This run uses the IHP SG13G2 PDK with a modified .lib file. The gates' delay, capacitance and power values were changed, so the results differ from those of the original IHP SG13G2. The other PDK files (.lef, .gds, wire RC) are unchanged.

<file path="config.mk">
export PLATFORM = ihp-sg13g2
export DESIGN_NAME = shift_unit
export DESIGN_NICKNAME = d
export VERILOG_FILES = /design/src/rtl/shift_pkg.sv /design/src/rtl/shift_stage.sv /design/src/rtl/shift_unit.sv
export SDC_FILE = /design/constraint.sdc
export NUM_CORES = 1
export LEC_CHECK = 0
export ABC_AREA = 1
export BUFFER_PORTS_ARGS = -buffer_cell sg13g2_buf_2
export CAP_MARGIN = 25
export CORE_MARGIN = 20
export CORE_UTILIZATION = 54
export CTS_CLUSTER_DIAMETER = 100
export DETAILED_ROUTE_END_ITERATION = 7
export LIB_FILES = /design/modified/sg13g2_stdcell_typ_1p20V_25C.lib
export PLACE_DENSITY = 0.79
export SYNTH_ARGS = -nofsm -noshare
export SYNTH_HDL_FRONTEND = slang
export SYNTH_HIERARCHICAL = 1
export SYNTH_SLANG_ARGS = --single-unit
</file>
<file path="constraint.sdc">
create_clock -name clk -period 1 [get_ports clk]
set_input_delay 0.1 -clock clk [delete_from_list [all_inputs] [get_ports clk]]
set_output_delay 0.1 -clock clk [all_outputs]
set_load 0.02 [all_outputs]
</file>
<file path="src/rtl/shift_pkg.sv">
// shift_pkg: shift modes and mux-level split helpers for shift_unit
package shift_pkg;
    typedef enum logic [1:0] {SH_LSL, SH_LSR, SH_ASR, SH_ROR} shift_op_t;
    function automatic int lg2(input int w);
        int r = 0;
        while ((1 << r) < w) r++;
        return r;
    endfunction
    function automatic int stage_levels(input int k, input int levels, input int stages);
        return levels / stages + (k < levels % stages ? 1 : 0);
    endfunction
    function automatic int stage_first(input int k, input int levels, input int stages);
        int f = 0;
        for (int j = 0; j < k; j++) f += stage_levels(j, levels, stages);
        return f;
    endfunction
endpackage

</file>
<file path="src/rtl/shift_stage.sv">
// shift_stage: one group of barrel mux levels followed by its pipeline register
module shift_stage import shift_pkg::*; #(
    parameter int WIDTH = 16,
    parameter int LG = 4,
    parameter int TAG_WIDTH = 4,
    parameter int LO = 0,
    parameter int NL = 1
) (
    input  logic                 clk,
    input  logic                 rst,
    input  logic                 advance,
    input  logic                 in_valid,
    input  logic [WIDTH-1:0]     in_value,
    input  logic                 in_carry,
    input  logic [TAG_WIDTH-1:0] in_tag,
    input  shift_op_t            in_op,
    input  logic [LG-1:0]        in_amount,
    output logic                 out_valid,
    output logic [WIDTH-1:0]     out_value,
    output logic                 out_carry,
    output logic [TAG_WIDTH-1:0] out_tag,
    output shift_op_t            out_op,
    output logic [LG-1:0]        out_amount
);
    logic [WIDTH-1:0] lvl [NL+1];
    assign lvl[0] = in_value;
    for (genvar l = 0; l < NL; l++) begin : g_lvl
        localparam int S = 1 << (LO + l);
        assign lvl[l+1] = !in_amount[LO+l] ? lvl[l] :
                          in_op == SH_LSL ? lvl[l] << S :
                          in_op == SH_LSR ? lvl[l] >> S :
                          in_op == SH_ASR ? $unsigned($signed(lvl[l]) >>> S) :
                          (lvl[l] >> S) | (lvl[l] << (WIDTH - S));
    end
    always_ff @(posedge clk or posedge rst) begin
        if (rst) begin
            out_valid  <= 1'b0;
            out_value  <= '0;
            out_carry  <= 1'b0;
            out_tag    <= '0;
            out_op     <= SH_LSL;
            out_amount <= '0;
        end else if (advance) begin
            out_valid  <= in_valid;
            out_value  <= lvl[NL];
            out_carry  <= in_carry;
            out_tag    <= in_tag;
            out_op     <= in_op;
            out_amount <= in_amount;
        end
    end
endmodule

</file>
<file path="src/rtl/shift_unit.sv">
// shift_unit: pipelined barrel shifter (LSL/LSR/ASR/ROR) with carry/zero flags and valid/ready
module shift_unit import shift_pkg::*; #(
    parameter int WIDTH = 16,
    parameter int AMT_WIDTH = 8,
    parameter int PIPE_STAGES = 2,
    parameter int TAG_WIDTH = 4
) (
    input  logic                 clk,
    input  logic                 rst,
    input  logic                 in_valid,
    output logic                 in_ready,
    input  logic [WIDTH-1:0]     in_value,
    input  logic [AMT_WIDTH-1:0] in_amount,
    input  logic [1:0]           in_op,
    input  logic [TAG_WIDTH-1:0] in_tag,
    output logic                 out_valid,
    input  logic                 out_ready,
    output logic [WIDTH-1:0]     out_value,
    output logic                 out_carry,
    output logic                 out_zero,
    output logic [TAG_WIDTH-1:0] out_tag
);
    localparam int LG = lg2(WIDTH);
    logic                 valid  [PIPE_STAGES+1];
    logic [WIDTH-1:0]     value  [PIPE_STAGES+1];
    logic                 carry  [PIPE_STAGES+1];
    logic [TAG_WIDTH-1:0] tag    [PIPE_STAGES+1];
    shift_op_t            op     [PIPE_STAGES+1];
    logic [LG-1:0]        amount [PIPE_STAGES+1];
    logic advance, sat, nz, le;
    logic [LG-1:0] im1, ineg;
    shift_op_t op0;
    assign advance  = !(out_valid && !out_ready);
    assign in_ready = advance;
    assign op0  = shift_op_t'(in_op);
    assign sat  = in_amount >= AMT_WIDTH'(WIDTH);
    assign le   = in_amount <= AMT_WIDTH'(WIDTH);
    assign nz   = |in_amount;
    assign im1  = LG'(in_amount - AMT_WIDTH'(1));
    assign ineg = LG'(AMT_WIDTH'(WIDTH) - in_amount);
    // Saturated non-rotate ops become a zero-distance shift of the forced fill value
    assign valid[0]  = in_valid;
    assign tag[0]    = in_tag;
    assign op[0]     = op0;
    assign value[0]  = sat && op0 != SH_ROR ? (op0 == SH_ASR ? {WIDTH{in_value[WIDTH-1]}} : '0) : in_value;
    assign amount[0] = sat && op0 != SH_ROR ? '0 : in_amount[LG-1:0];
    assign carry[0]  = !nz ? 1'b0 :
                       op0 == SH_LSL ? le && in_value[ineg] :
                       op0 == SH_LSR ? le && in_value[im1] :
                       op0 == SH_ASR ? (sat ? in_value[WIDTH-1] : in_value[im1]) :
                       in_value[im1];
    for (genvar s = 0; s < PIPE_STAGES; s++) begin : g_stage
        shift_stage #(
            .WIDTH(WIDTH), .LG(LG), .TAG_WIDTH(TAG_WIDTH),
            .LO(stage_first(s, LG, PIPE_STAGES)), .NL(stage_levels(s, LG, PIPE_STAGES))
        ) u_stage (
            .clk(clk), .rst(rst), .advance(advance),
            .in_valid(valid[s]), .in_value(value[s]), .in_carry(carry[s]),
            .in_tag(tag[s]), .in_op(op[s]), .in_amount(amount[s]),
            .out_valid(valid[s+1]), .out_value(value[s+1]), .out_carry(carry[s+1]),
            .out_tag(tag[s+1]), .out_op(op[s+1]), .out_amount(amount[s+1])
        );
    end
    assign out_valid = valid[PIPE_STAGES];
    assign out_value = value[PIPE_STAGES];
    assign out_carry = carry[PIPE_STAGES];
    assign out_tag   = tag[PIPE_STAGES];
    assign out_zero  = out_valid && ~|out_value;
endmodule

</file>
<file path="ihp-sg13g2_excerpts/config.mk">
# Excerpt of ihp-sg13g2/config.mk
# The design's config.mk overrides what is set with ?=.
export DONT_USE_CELLS += \
sg13g2_lgcp_1 \
sg13g2_sighold \
sg13g2_slgcp_1 \
sg13g2_dfrbp_2
export IO_PLACER_V ?= Metal2
export IO_PLACER_H ?= Metal3
export MIN_ROUTING_LAYER    ?= Metal2
export MAX_ROUTING_LAYER    ?= Metal5
</file>
<file path="ihp-sg13g2_excerpts/tech.lef">
# Excerpt of ihp-sg13g2/lef/sg13g2_tech.lef
LAYER Metal2
  TYPE ROUTING ;
  DIRECTION VERTICAL ;
  PITCH 0.48 ;
  WIDTH 0.20 ;
END Metal2
LAYER Metal3
  TYPE ROUTING ;
  DIRECTION HORIZONTAL ;
  PITCH 0.42 ;
  WIDTH 0.20 ;
END Metal3
LAYER Metal4
  TYPE ROUTING ;
  DIRECTION VERTICAL ;
  PITCH 0.48 ;
  WIDTH 0.20 ;
END Metal4
LAYER Metal5
  TYPE ROUTING ;
  DIRECTION HORIZONTAL ;
  PITCH 0.42 ;
  WIDTH 0.20 ;
END Metal5
# Excerpt of ihp-sg13g2/lef/sg13g2_stdcell.lef
SITE CoreSite
  CLASS CORE ;
  SIZE 0.48 BY 3.78 ;
END CoreSite
</file>
<file path="ihp-sg13g2_excerpts/setRC.tcl">
# Excerpt of ihp-sg13g2/setRC.tcl
# Resistance in kohm and capacitance in pF, per um of wire. Final timing uses extracted values instead.
set_layer_rc -layer Metal2 -resistance 2.53519E-03 -capacitance 1.69121E-04
set_layer_rc -layer Metal3 -resistance 1.54329E-03 -capacitance 1.82832E-04
set_layer_rc -layer Metal4 -resistance 6.31424E-04 -capacitance 1.66454E-04
set_layer_rc -layer Metal5 -resistance 6.84051E-04 -capacitance 8.57431E-05
set_wire_rc -signal -resistance 2.07259E-03 -capacitance 1.73072E-04
set_wire_rc -clock -resistance 2.48603E-03 -capacitance 1.44812E-04
</file>
<file path="ihp-sg13g2_excerpts/modified/cells.lib">
/* modified .lib (not the original values) */
/* An excerpt, not the whole library; the values are the modified ones that the flow read. Cells:
   for some kinds of gate, the type with the most instances after synthesis of run 1. Some cells of
   the worst setup path after synthesis of run 1 are included. Some of that path's arcs have their
   delay table, with only the index points near the path's slews and loads. The other tables are
   samples, cut to their first index points. Other cells, attributes and tables are omitted. */
/* /design/modified/sg13g2_stdcell_typ_1p20V_25C.lib (modified) */
library (sg13g2_stdcell_typ_1p20V_25C) {
  delay_model : table_lookup;
  capacitive_load_unit (1,pf);
  leakage_power_unit : "1pW";
  time_unit : "1ns";
  voltage_unit : "1V";
  nom_voltage : 1.2;
  power_lut_template (POWER_7x7ds1) {
    variable_1 : input_transition_time;
    variable_2 : total_output_net_capacitance;
  }
  lu_table_template (TIMING_DELAY_7x7ds1) {
    variable_1 : input_net_transition;
    variable_2 : total_output_net_capacitance;
  }
  power_lut_template (passive_POWER_7x1ds1) {
    variable_1 : input_transition_time;
  }
  cell (sg13g2_a21o_1) {
    area : 12.7008;
    cell_leakage_power : 197.87;
    pin (X) {
      direction : "output";
      function : "((A1*A2)+B1)";
      timing () {
        related_pin : "A1";
        timing_sense : positive_unate;
        timing_type : combinational;
        cell_rise (TIMING_DELAY_7x7ds1) {
          index_1 ("0.0186, 0.0966");
          index_2 ("0.001, 0.0234, 0.039");
          values ( \
            "0.0726918, 0.136314, 0.175926", \
            "0.104979, 0.168713, 0.208306" \
          );
        }
      }
    }
    pin (A1) {
      direction : "input";
      capacitance : 0.00356003;
    }
    pin (A2) {
      direction : "input";
      capacitance : 0.00367762;
    }
    pin (B1) {
      direction : "input";
      capacitance : 0.00344744;
    }
  }
  cell (sg13g2_buf_1) {
    area : 7.2576;
    cell_leakage_power : 109.214;
    pin (X) {
      direction : "output";
      function : "A";
      timing () {
        related_pin : "A";
        timing_sense : positive_unate;
        timing_type : combinational;
        cell_fall (TIMING_DELAY_7x7ds1) {
          index_1 ("0.0186, 0.0966");
          index_2 ("0.039, 0.0648");
          values ( \
            "0.0828089, 0.116097", \
            "0.102709, 0.136024" \
          );
        }
      }
    }
    pin (A) {
      direction : "input";
      capacitance : 0.00239919;
    }
  }
  cell (sg13g2_dfrbpq_1) {
    area : 48.9888;
    cell_leakage_power : 551.357;
    pin (Q) {
      direction : "output";
      function : "IQ";
      timing () {
        related_pin : "CLK";
        timing_sense : non_unate;
        timing_type : rising_edge;
        cell_rise (TIMING_DELAY_7x7ds1) {
          index_1 ("0.0186, 0.0966");
          index_2 ("0.001, 0.0234");
          values ( \
            "0.135991, 0.192754", \
            "0.168678, 0.225941" \
          );
        }
      }
    }
    pin (CLK) {
      direction : "input";
      capacitance : 0.00387755;
      internal_power () {
        rise_power (passive_POWER_7x1ds1) {
          index_1 ("0.0186, 0.0966, 0.174");
          values ( \
            "0.00784323, 0.00756895, 0.0075877" \
          );
        }
      }
    }
    pin (D) {
      direction : "input";
      capacitance : 0.00198747;
    }
    pin (RESET_B) {
      direction : "input";
      capacitance : 0.00712132;
    }
    ff (IQ,IQN) {
      clear : "RESET_B'";
      clocked_on : "CLK";
      next_state : "D";
    }
  }
  cell (sg13g2_inv_1) {
    area : 5.4432;
    cell_leakage_power : 74.3438;
    pin (Y) {
      direction : "output";
      function : "!(A)";
      timing () {
        related_pin : "A";
        timing_sense : negative_unate;
        timing_type : combinational;
        cell_rise (TIMING_DELAY_7x7ds1) {
          index_1 ("0.0186, 0.0966");
          index_2 ("0.001, 0.0234");
          values ( \
            "0.0148066, 0.0611258", \
            "0.02868, 0.0917129" \
          );
        }
      }
    }
    pin (A) {
      direction : "input";
      capacitance : 0.00289612;
    }
  }
  cell (sg13g2_mux2_1) {
    area : 18.144;
    cell_leakage_power : 206.925;
    pin (X) {
      direction : "output";
      function : "(!S*A0)+(S*A1)";
      timing () {
        related_pin : "A0";
        timing_sense : positive_unate;
        timing_type : combinational;
        cell_rise (TIMING_DELAY_7x7ds1) {
          index_1 ("0.0186, 0.0966");
          index_2 ("0.001, 0.0234, 0.039");
          values ( \
            "0.0544337, 0.103091, 0.133675", \
            "0.0789026, 0.127789, 0.15844" \
          );
        }
      }
    }
    pin (A0) {
      direction : "input";
      capacitance : 0.00289177;
    }
    pin (A1) {
      direction : "input";
      capacitance : 0.00299999;
    }
    pin (S) {
      direction : "input";
      capacitance : 0.00525232;
    }
  }
  cell (sg13g2_nand2_1) {
    area : 7.2576;
    cell_leakage_power : 121.868;
    pin (Y) {
      direction : "output";
      function : "!(A*B)";
      internal_power () {
        related_pin : "B";
        rise_power (POWER_7x7ds1) {
          index_1 ("0.0186, 0.0966");
          index_2 ("0.001, 0.0234, 0.039");
          values ( \
            "0.00199488, 0.00214576, 0.00212052", \
            "0.00183887, 0.00200654, 0.00201186" \
          );
        }
      }
    }
    pin (A) {
      direction : "input";
      capacitance : 0.00271277;
    }
    pin (B) {
      direction : "input";
      capacitance : 0.00279943;
    }
  }
  cell (sg13g2_nand2b_1) {
    area : 9.072;
    pin (Y) {
      direction : "output";
      function : "!(!A_N*B)";
      timing () {
        related_pin : "B";
        timing_sense : negative_unate;
        timing_type : combinational;
        cell_rise (TIMING_DELAY_7x7ds1) {
          index_1 ("0.0186, 0.0966");
          index_2 ("0.001, 0.0234");
          values ( \
            "0.0230179, 0.0796287", \
            "0.0460585, 0.117769" \
          );
        }
      }
    }
    pin (A_N) {
      direction : "input";
      capacitance : 0.00210765;
    }
    pin (B) {
      direction : "input";
      capacitance : 0.00284385;
    }
  }
  cell (sg13g2_nor2_1) {
    area : 7.2576;
    cell_leakage_power : 99.5082;
    pin (Y) {
      direction : "output";
      function : "!(A+B)";
      timing () {
        related_pin : "A";
        timing_sense : negative_unate;
        timing_type : combinational;
        cell_rise (TIMING_DELAY_7x7ds1) {
          index_1 ("0.0186, 0.0966");
          index_2 ("0.001, 0.0234");
          values ( \
            "0.0377531, 0.155625", \
            "0.0590495, 0.183636" \
          );
        }
      }
    }
    pin (A) {
      direction : "input";
      capacitance : 0.00340556;
    }
    pin (B) {
      direction : "input";
      capacitance : 0.00326935;
    }
  }
  cell (sg13g2_o21ai_1) {
    area : 9.072;
    cell_leakage_power : 195.026;
    pin (Y) {
      direction : "output";
      function : "!((A1+A2)*B1)";
      timing () {
        related_pin : "A2";
        timing_sense : negative_unate;
        timing_type : combinational;
        cell_rise (TIMING_DELAY_7x7ds1) {
          index_1 ("0.0186, 0.0966");
          index_2 ("0.001, 0.0234, 0.039");
          values ( \
            "0.0327509, 0.121164, 0.181292", \
            "0.0492225, 0.141116, 0.201441" \
          );
        }
      }
      internal_power () {
        related_pin : "B1";
        rise_power (POWER_7x7ds1) {
          index_1 ("0.0186, 0.0966, 0.174");
          index_2 ("0.001, 0.0234, 0.039");
          values ( \
            "0.00226124, 0.00294696, 0.00293678", \
            "0.00205646, 0.00263182, 0.00268385", \
            "0.00225444, 0.00243867, 0.00262073" \
          );
        }
      }
    }
    pin (A1) {
      direction : "input";
      capacitance : 0.00448416;
    }
    pin (A2) {
      direction : "input";
      capacitance : 0.004443;
    }
    pin (B1) {
      direction : "input";
      capacitance : 0.00426881;
    }
  }
  cell (sg13g2_or3_1) {
    area : 12.7008;
    cell_leakage_power : 169.473;
    pin (X) {
      direction : "output";
      function : "(A+B+C)";
      timing () {
        related_pin : "A";
        timing_sense : positive_unate;
        timing_type : combinational;
        cell_fall (TIMING_DELAY_7x7ds1) {
          index_1 ("0.0186, 0.0966");
          index_2 ("0.001, 0.0234");
          values ( \
            "0.0691418, 0.108113", \
            "0.083186, 0.122237" \
          );
        }
      }
    }
    pin (A) {
      direction : "input";
      capacitance : 0.00295742;
    }
    pin (B) {
      direction : "input";
      capacitance : 0.0028815;
    }
    pin (C) {
      direction : "input";
      capacitance : 0.00273951;
    }
  }
  cell (sg13g2_xnor2_1) {
    area : 14.5152;
    cell_leakage_power : 338.895;
    pin (Y) {
      direction : "output";
      function : "!(A^B)";
      timing () {
        related_pin : "A";
        timing_sense : non_unate;
        timing_type : combinational;
        cell_rise (TIMING_DELAY_7x7ds1) {
          index_1 ("0.0186, 0.0966, 0.174");
          index_2 ("0.001, 0.0234");
          values ( \
            "0.028286, 0.0969358", \
            "0.0426077, 0.113663", \
            "0.0515045, 0.128111" \
          );
        }
      }
    }
    pin (A) {
      direction : "input";
      capacitance : 0.00725211;
    }
    pin (B) {
      direction : "input";
      capacitance : 0.00656392;
    }
  }
}
</file>
# results with the modified .lib
## Cells and area after synthesis of run 1, for the excerpt's cell types

Instances and area:

| library cell | count | area (um^2) |
|---|---|---|
| o21ai_1 | 164 | 1487.8 |
| nand2_1 | 120 | 870.9 |
| inv_1 | 112 | 609.6 |
| dfrbpq_1 | 56 | 2743.4 |
| nand2b_1 | 24 | 217.7 |
| nor2_1 | 23 | 166.9 |
| mux2_1 | 18 | 326.6 |
| buf_1 | 10 | 72.6 |
| a21o_1 | 5 | 63.5 |
| or3_1 | 5 | 63.5 |
| xnor2_1 | 2 | 29.0 |
| types not in the excerpt (20) | 85 | 1032.4 |
| all cells | 624 | 7683.9 |

## Worst setup path after synthesis of run 1, arc by arc

OpenSTA, ideal clock, no wires.

| start of the path | value |
|---|---|
| kind | input-to-reg |
| arrival at the input port | 0.1000 ns |

Arc by arc:

| library cell | arc | transitions | input transition (ns) | output load (pF) | arc delay (ns) | arrival at the output (ns) |
|---|---|---|---|---|---|---|
| or3_1 | A to X | fall to fall | 0.0000 | 0.0028 | 0.0690 | 0.1690 |
| inv_1 | A to Y | fall to rise | 0.0175 | 0.0100 | 0.0332 | 0.2022 |
| nand2_1 | A to Y | rise to fall | 0.0346 | 0.0140 | 0.0805 | 0.2827 |
| o21ai_1 | B1 to Y | fall to rise | 0.0801 | 0.0140 | 0.0553 | 0.3380 |
| inv_1 | A to Y | rise to fall | 0.0965 | 0.0233 | 0.0847 | 0.4227 |
| buf_1 | A to X | fall to fall | 0.0639 | 0.0419 | 0.0982 | 0.5209 |
| o21ai_1 | A2 to Y | fall to rise | 0.0785 | 0.0076 | 0.0721 | 0.5929 |
| inv_1 | A to Y | rise to fall | 0.0654 | 0.0054 | 0.0324 | 0.6253 |
| nand2_1 | B to Y | fall to rise | 0.0228 | 0.0029 | 0.0294 | 0.6548 |
| nand3_1 | B to Y | rise to fall | 0.0230 | 0.0042 | 0.0650 | 0.7198 |
| o21ai_1 | B1 to Y | fall to rise | 0.0533 | 0.0083 | 0.0363 | 0.7560 |
| nand2_1 | A to Y | rise to fall | 0.0663 | 0.0042 | 0.0518 | 0.8079 |
| o21ai_1 | B1 to Y | fall to rise | 0.0393 | 0.0028 | 0.0218 | 0.8297 |
| nand2_1 | A to Y | rise to fall | 0.0386 | 0.0027 | 0.0384 | 0.8681 |
| nand2b_1 | B to Y | fall to rise | 0.0336 | 0.0020 | 0.0300 | 0.8981 |

| end of the path | value |
|---|---|
| arrival | 0.8981 ns |
| data required time | 0.8987 ns |
| setup slack | 0.0005 ns |

# results with the modified .lib
==> impl_metrics.tcl, run 1 <==
set metrics [dict create \
    status "completed" \
    worstHoldStart "in_tag[0]" \
    max_slew.worst_pin.slew_ns 0.217 \
    post_dp_cell_area_um2 7820 \
    cts_buffers 9 \
    min_period_ns 0.912 \
    min_path_cells 2 \
    mappedNetlistNets 637 \
    gp_congestion 0.545 \
    reg2reg_from "g_stage[0].u_stage/out_op[0]$_DFFE_PP0P_" \
    clock-sinks 48 \
    syn_area_per_cell_um2 11.9 \
    whs_endpoint "g_stage[0].u_stage/out_tag[0]$_DFFE_PP0P_" \
    final_cell_area_um2 7950 \
    cpMaxStageDelayCell "nand2_1" \
    p_clk_share_pct 16.1 \
    switching_share_pct 36.1 \
    wl_per_cell_um 21.4 \
    cts_root_buffer "buf_4" \
    comb_power_share_pct 37.4 \
    portBuffers 57 \
    fin_nets 752 \
    cts_buffer_depth 2 \
    period_share_pct 91.2 \
    grt_max_degree 9 \
    seqPwrFrac_pct 46.5 \
    syn-cell-area_um2 7160 \
    core-area_um2 12600 \
    die-area_um2 24100 \
    dr.first_iter.drc_count 291 \
    ff2ff_path_depth 8 \
    switchingPower_uw 1950 \
    grt_pass1_wl_um 24400 \
    synth-warning-count 5 \
    drive_above_1_share_pct 13.4 \
    clk_latency_ns 0.13 \
    peakVddDrop_mv 8.91 \
    cp_cell_sequence "buf_2, or3_1, inv_1, nand2_1, o21ai_1, inv_1, buf_1, o21ai_1, nand2_1, o21ai_1, inv_1, o21ai_1, inv_1, o21ai_1, o21ai_1, inv_1" \
    cts.repair.resized 0 \
    taps 0 \
    internal_power_uw 3450 \
    setup_viol 0 \
    row_count 29 \
    start_kind "input pin" \
    antenna_cells 0 \
    r2r-end "g_stage[1].u_stage/out_value[9]$_DFFE_PP0P_" \
    ctsHtreeMaxLevel 3 \
    vias_per_cell 5.94 \
    overflow 0 \
    maxSlewViolCount 0 \
    wl_um 15300 \
    track_usage_pct 8.65 \
    fp.dieW_um 155 \
    antenna_found_initial 0 \
    drv_fanout 0 \
    max_stage_delay_ns 0.11 \
    drv_cap 0 \
    p_leak_uw 0.345 \
    netlist_instances 603 \
    power_density_nw_per_um2 680 \
    syn_to_final_growth_pct 11.1 \
    ant_nets 0 \
    grt_pass1_vias 4078 \
    finalHoldViolCount 0 \
    clk_pin_slew_ns 0.03 \
    hold-worst-slack_ns 0.105 \
    relSlewSlack_pct 91.4 \
    timing.critical_path.required_ns 1.03 \
    fin_setup_tns_ns 0 \
    end_kind "register" \
    via_count 4251 \
    fmax_ghz 1.10 \
    crit_arrival_ns 0.94 \
    clock_skew_ns 0.00319 \
    cts_tree "done" \
    start_util_pct 56.9 \
    worstPathMaxFanout 4 \
    hpwl_um 12600 \
    crit_top_cell "o21ai_1" \
    io_pins 58 \
    crit_type "in -> reg" \
    holdBufCountCts 0 \
    die_height_um 155 \
    firstDrtPassIters 5 \
    postCtsSetupRepairBufs 0 \
    hp-class "in -> reg" \
    rsz0062_at_grt "false" \
    drc 0 \
    worst-r2r-setup-slack_ns 0.14 \
]
==> critical path: cells and delay by family <==
kind                   cells  cell delay (ns)
AND/OR/NAND/NOR            3             0.24
buffers and inverters      7             0.28
AO/OA/AOI/OAI              6             0.33
==> final cells by class <==
class	count	area (um2)
multi-input cells	408	3690
clock buffers	9	131
fillers	717	4620
repair buffers	132	1100
flip-flops and latches	48	2350
inverters	119	686
==> worst max path at each step <==
stage	endpoint	start	slack (ns)	cells after the start
detailed placement	g_stage[0].u_stage/out_value[15]$_DFFE_PP0P_	in_amount[6]	-0.03	15
global route	g_stage[0].u_stage/out_value[15]$_DFFE_PP0P_	in_amount[6]	0.01	15
global placement	g_stage[0].u_stage/out_value[14]$_DFFE_PP0P_	in_amount[6]	0.01	16
floorplan	g_stage[0].u_stage/out_value[12]$_DFFE_PP0P_	in_amount[6]	0.0005	15
CTS	g_stage[0].u_stage/out_value[15]$_DFFE_PP0P_	in_amount[6]	0.11	15
finish	g_stage[0].u_stage/out_value[14]$_DFFE_PP0P_	in_amount[6]	0.09	16
==> layout by cell type (no fill, tap or decap), types with 2 or more instances in the layout <==
cell type and count:
inv_2 5, nor2_2 4, or3_2 2, or4_1 2
inv_1 110, buf_1 67, nor4_1 2, mux2_1 15
nor2b_1 4, nand2_2 6, nor2_1 23, xnor2_1 2
o21ai_1 161, nand2b_1 24, a21o_1 5, inv_4 3
or2_1 3, buf_2 63, dfrbpq_1 48, or3_1 5
buf_4 10, nand2_1 117, nand3_1 28
==> metal layers <==
metal	global-route usage, %	routed length, um	vias up
Metal5	0	0	-
Metal4	0.365	887	0
Metal3	12.6	6320	177
Metal2	23.0	8090	1892
Metal1	-	-	2182
==> metrics by stage <==
stage,utilization (%),setup WS [ns],std cells,total power [uW]
finish,63.3,0.0881,716,5410
global route,63.3,0.0130,716,5730
CTS,63.3,0.110,716,5430
detailed placement,62.2,-0.0307,707,4540
global placement,62.2,0.0130,707,4470
floorplan,-,0.000518,603,3930
==> power by group through the flow <==
stage / Clock, uW / Combinational, uW / Sequential [uW]
floorplan: 0 / 1340 / 2600
global placement: 0 / 1960 / 2510
detailed placement: 0 / 2010 / 2530
CTS: 898 / 2010 / 2510
global route: 963 / 2210 / 2550
finish: 871 / 2020 / 2510
==> sequential cells by signal, indices dropped and copies added (netlist names) <==
| name | cells |
|---|---|
| g_stage.u_stage/out_carry | 2 |
| g_stage.u_stage/out_amount | 2 |
| g_stage.u_stage/out_valid | 2 |
| g_stage.u_stage/out_op | 2 |
| g_stage.u_stage/out_tag | 8 |
| g_stage.u_stage/out_value | 32 |
No activity file was read; power rests on OpenSTA's default activity.
==> inputs of run 2 (changes only) <==
--- a/config.mk
+++ b/config.mk
@@ -13,7 +13,7 @@
 export CTS_CLUSTER_DIAMETER = 100
 export DETAILED_ROUTE_END_ITERATION = 7
 export LIB_FILES = /design/modified/sg13g2_stdcell_typ_1p20V_25C.lib
-export PLACE_DENSITY = 0.79
+export PLACE_DENSITY = 0.84
 export SYNTH_ARGS = -nofsm -noshare
 export SYNTH_HDL_FRONTEND = slang
 export SYNTH_HIERARCHICAL = 1
# results with the modified .lib
==> impl_metrics.tcl, run 2 (synthesis results as in run 1) <==
set metrics [dict create \
    core-area_um2 12600 \
    track_usage_pct 8.49 \
    mostFrequentLayoutCells "o21ai_1 (161), nand2_1 (116), inv_1 (110), buf_2 (60), buf_1 (56)" \
    hpwl_um 12600 \
    end_kind "register" \
    whs_endpoint "g_stage[0].u_stage/out_tag[1]$_DFFE_PP0P_" \
    crit_family "simple AND/OR/NAND/NOR gates" \
    die-area_um2 24100 \
    worstPathMaxFanout 4 \
    rsz0062_at_grt "false" \
    portBuffers 57 \
    clock_skew_ns 0.00626 \
    clock-sinks 48 \
    clk_pin_slew_ns 0.03 \
    dp_slack_ns -0.0219 \
    overflow 0 \
    crit_type "in -> reg" \
    route.metal4.wl_um 1060 \
    fmax_ghz 1.11 \
    worst-r2r-setup-slack_ns 0.15 \
    hp-class "in -> reg" \
    grt_pass1_wl_um 24400 \
    route.metal3.wl_um 6460 \
    wl_um 15100 \
    drive_above_1_share_pct 13.8 \
    timing.critical_path.required_ns 1.03 \
    hold-worst-slack_ns 0.101 \
    holdBufCountCts 0 \
    ff2ff_path_depth 9 \
    cts_tree "done" \
    peakVddDrop_mv 18.5 \
    cp_cell_sequence "buf_2, or3_1, inv_1, nand2_1, o21ai_1, inv_1, buf_1, o21ai_1, inv_1, nand2_1, nand3_1, o21ai_1, nand2_1, nand2_1, o21ai_1, inv_1" \
    worstHoldStart "in_tag[1]" \
    fin_nets 741 \
    relSlewSlack_pct 90.7 \
    gp_congestion 0.540 \
    grt_max_degree 9 \
    min_path_cells 2 \
    wl_per_cell_um 21.5 \
    drv_fanout 0 \
    io_pins 58 \
    top_layer "Metal4" \
    taps 0 \
    layout_commonest_cell "o21ai_1" \
    drt-metal2-wl_um 7610 \
    antenna_cells 0 \
    firstDrtPassIters 4 \
    p_leak_uw 0.356 \
    largestRegisters "g_stage.u_stage/out_value (32), g_stage.u_stage/out_tag (8)" \
    maxSlewViolCount 0 \
    regMostFlops "g_stage.u_stage/out_value" \
    postCtsSetupRepairBufs 0 \
    grt_pass1_vias 4145 \
    syn_to_final_growth_pct 10.4 \
    max_slew.worst_pin.slew_ns 0.233 \
    row_count 29 \
    status "completed" \
    largest_reg_flops 32 \
    crit_arrival_ns 0.93 \
    cpMaxStageDelayCell "nand2_1" \
    start_kind "input pin" \
    dr.first_iter.drc_count 335 \
    start_util_pct 56.9 \
    cts_root_buffer "buf_4" \
    drc 0 \
    vias_per_cell 6.16 \
    r2r-end "g_stage[1].u_stage/out_value[12]$_DFFE_PP0P_" \
    setup_viol 0 \
    clk_latency_ns 0.13 \
    finalHoldViolCount 0 \
    cts_buffers 9 \
    setup_ws_ns 0.0992 \
    max_stage_delay_ns 0.08 \
    nFillCells 668 \
    power_density_nw_per_um2 684 \
    period_share_pct 90.1 \
    ctsHtreeMaxLevel 3 \
    drv_cap 0 \
    cts.repair.resized 0 \
    reg2reg_from "g_stage[0].u_stage/out_op[0]$_DFFE_PP0P_" \
    antenna_found_initial 0 \
    ant_nets 0 \
    worst-path-buf-inv 6 \
    via_count 4346 \
    min_period_ns 0.901 \
    fp.dieW_um 155 \
    cts_buffer_depth 2 \
    die_height_um 155 \
]
-- run 2: cell count changes in the layout (fill, tap and decap cells not counted) --
cell,delta
buf_2,-3
buf_8,+1
buf_4,+2
nand2_2,+1
buf_1,-11
nand2_1,-1
-- run 2: worst reg2reg max path, stage by stage (launching register included) --
cell      delay [ns]
dfrbpq_1        0.21
or2_1           0.10
buf_2           0.07
nor2_1          0.06
o21ai_1         0.07
o21ai_1         0.08
nand2_1         0.06
nand2_1         0.04
nand2_1         0.04
inv_1           0.03
-- run 2: report_power, final --
part	switching, uW	internal [uW]	total (uW)
registers	235	2270	2500
clock network	518	373	891
logic	1210	809	2020
-- run 2: cell type report --
type	count	area [um2]	share of cell area (%)
Inverter	119	686	8.68
Multi-Input combinational cell	408	3690	46.7
Clock buffer	9	131	1.65
Timing Repair Buffer	121	1040	13.2
Sequential cell	48	2350	29.8
-- run 2: how the worst max path moves through the flow --
stage	from	end	cells after the start
detailed placement	in_amount[6]	g_stage[0].u_stage/out_value[6]$_DFFE_PP0P_	14
global placement	in_amount[6]	g_stage[0].u_stage/out_value[12]$_DFFE_PP0P_	16
finish	in_amount[6]	g_stage[0].u_stage/out_value[5]$_DFFE_PP0P_	16
floorplan	in_amount[6]	g_stage[0].u_stage/out_value[12]$_DFFE_PP0P_	15
global route	in_amount[6]	g_stage[0].u_stage/out_value[12]$_DFFE_PP0P_	16
CTS	in_amount[6]	g_stage[0].u_stage/out_value[6]$_DFFE_PP0P_	14
-- run 2: per-stage QoR --
stage               total power, uW  area [um2]  util [%]  instances  TNS, ns
floorplan                      3930        7160         -        603        0
global placement               4450        7770      61.8        696        0
detailed placement             4520        7770      61.8        696  -0.0785
CTS                            5410        7900      62.8        705        0
global route                   5710        7900      62.8        705        0
finish                         5410        7900      62.8        705        0
-- run 2: per-layer routing --
layer	global-route usage, %	vias up
Metal1	-	2156
Metal5	0	-
Metal3	13.0	233
Metal2	21.8	1957
Metal4	0.230	0
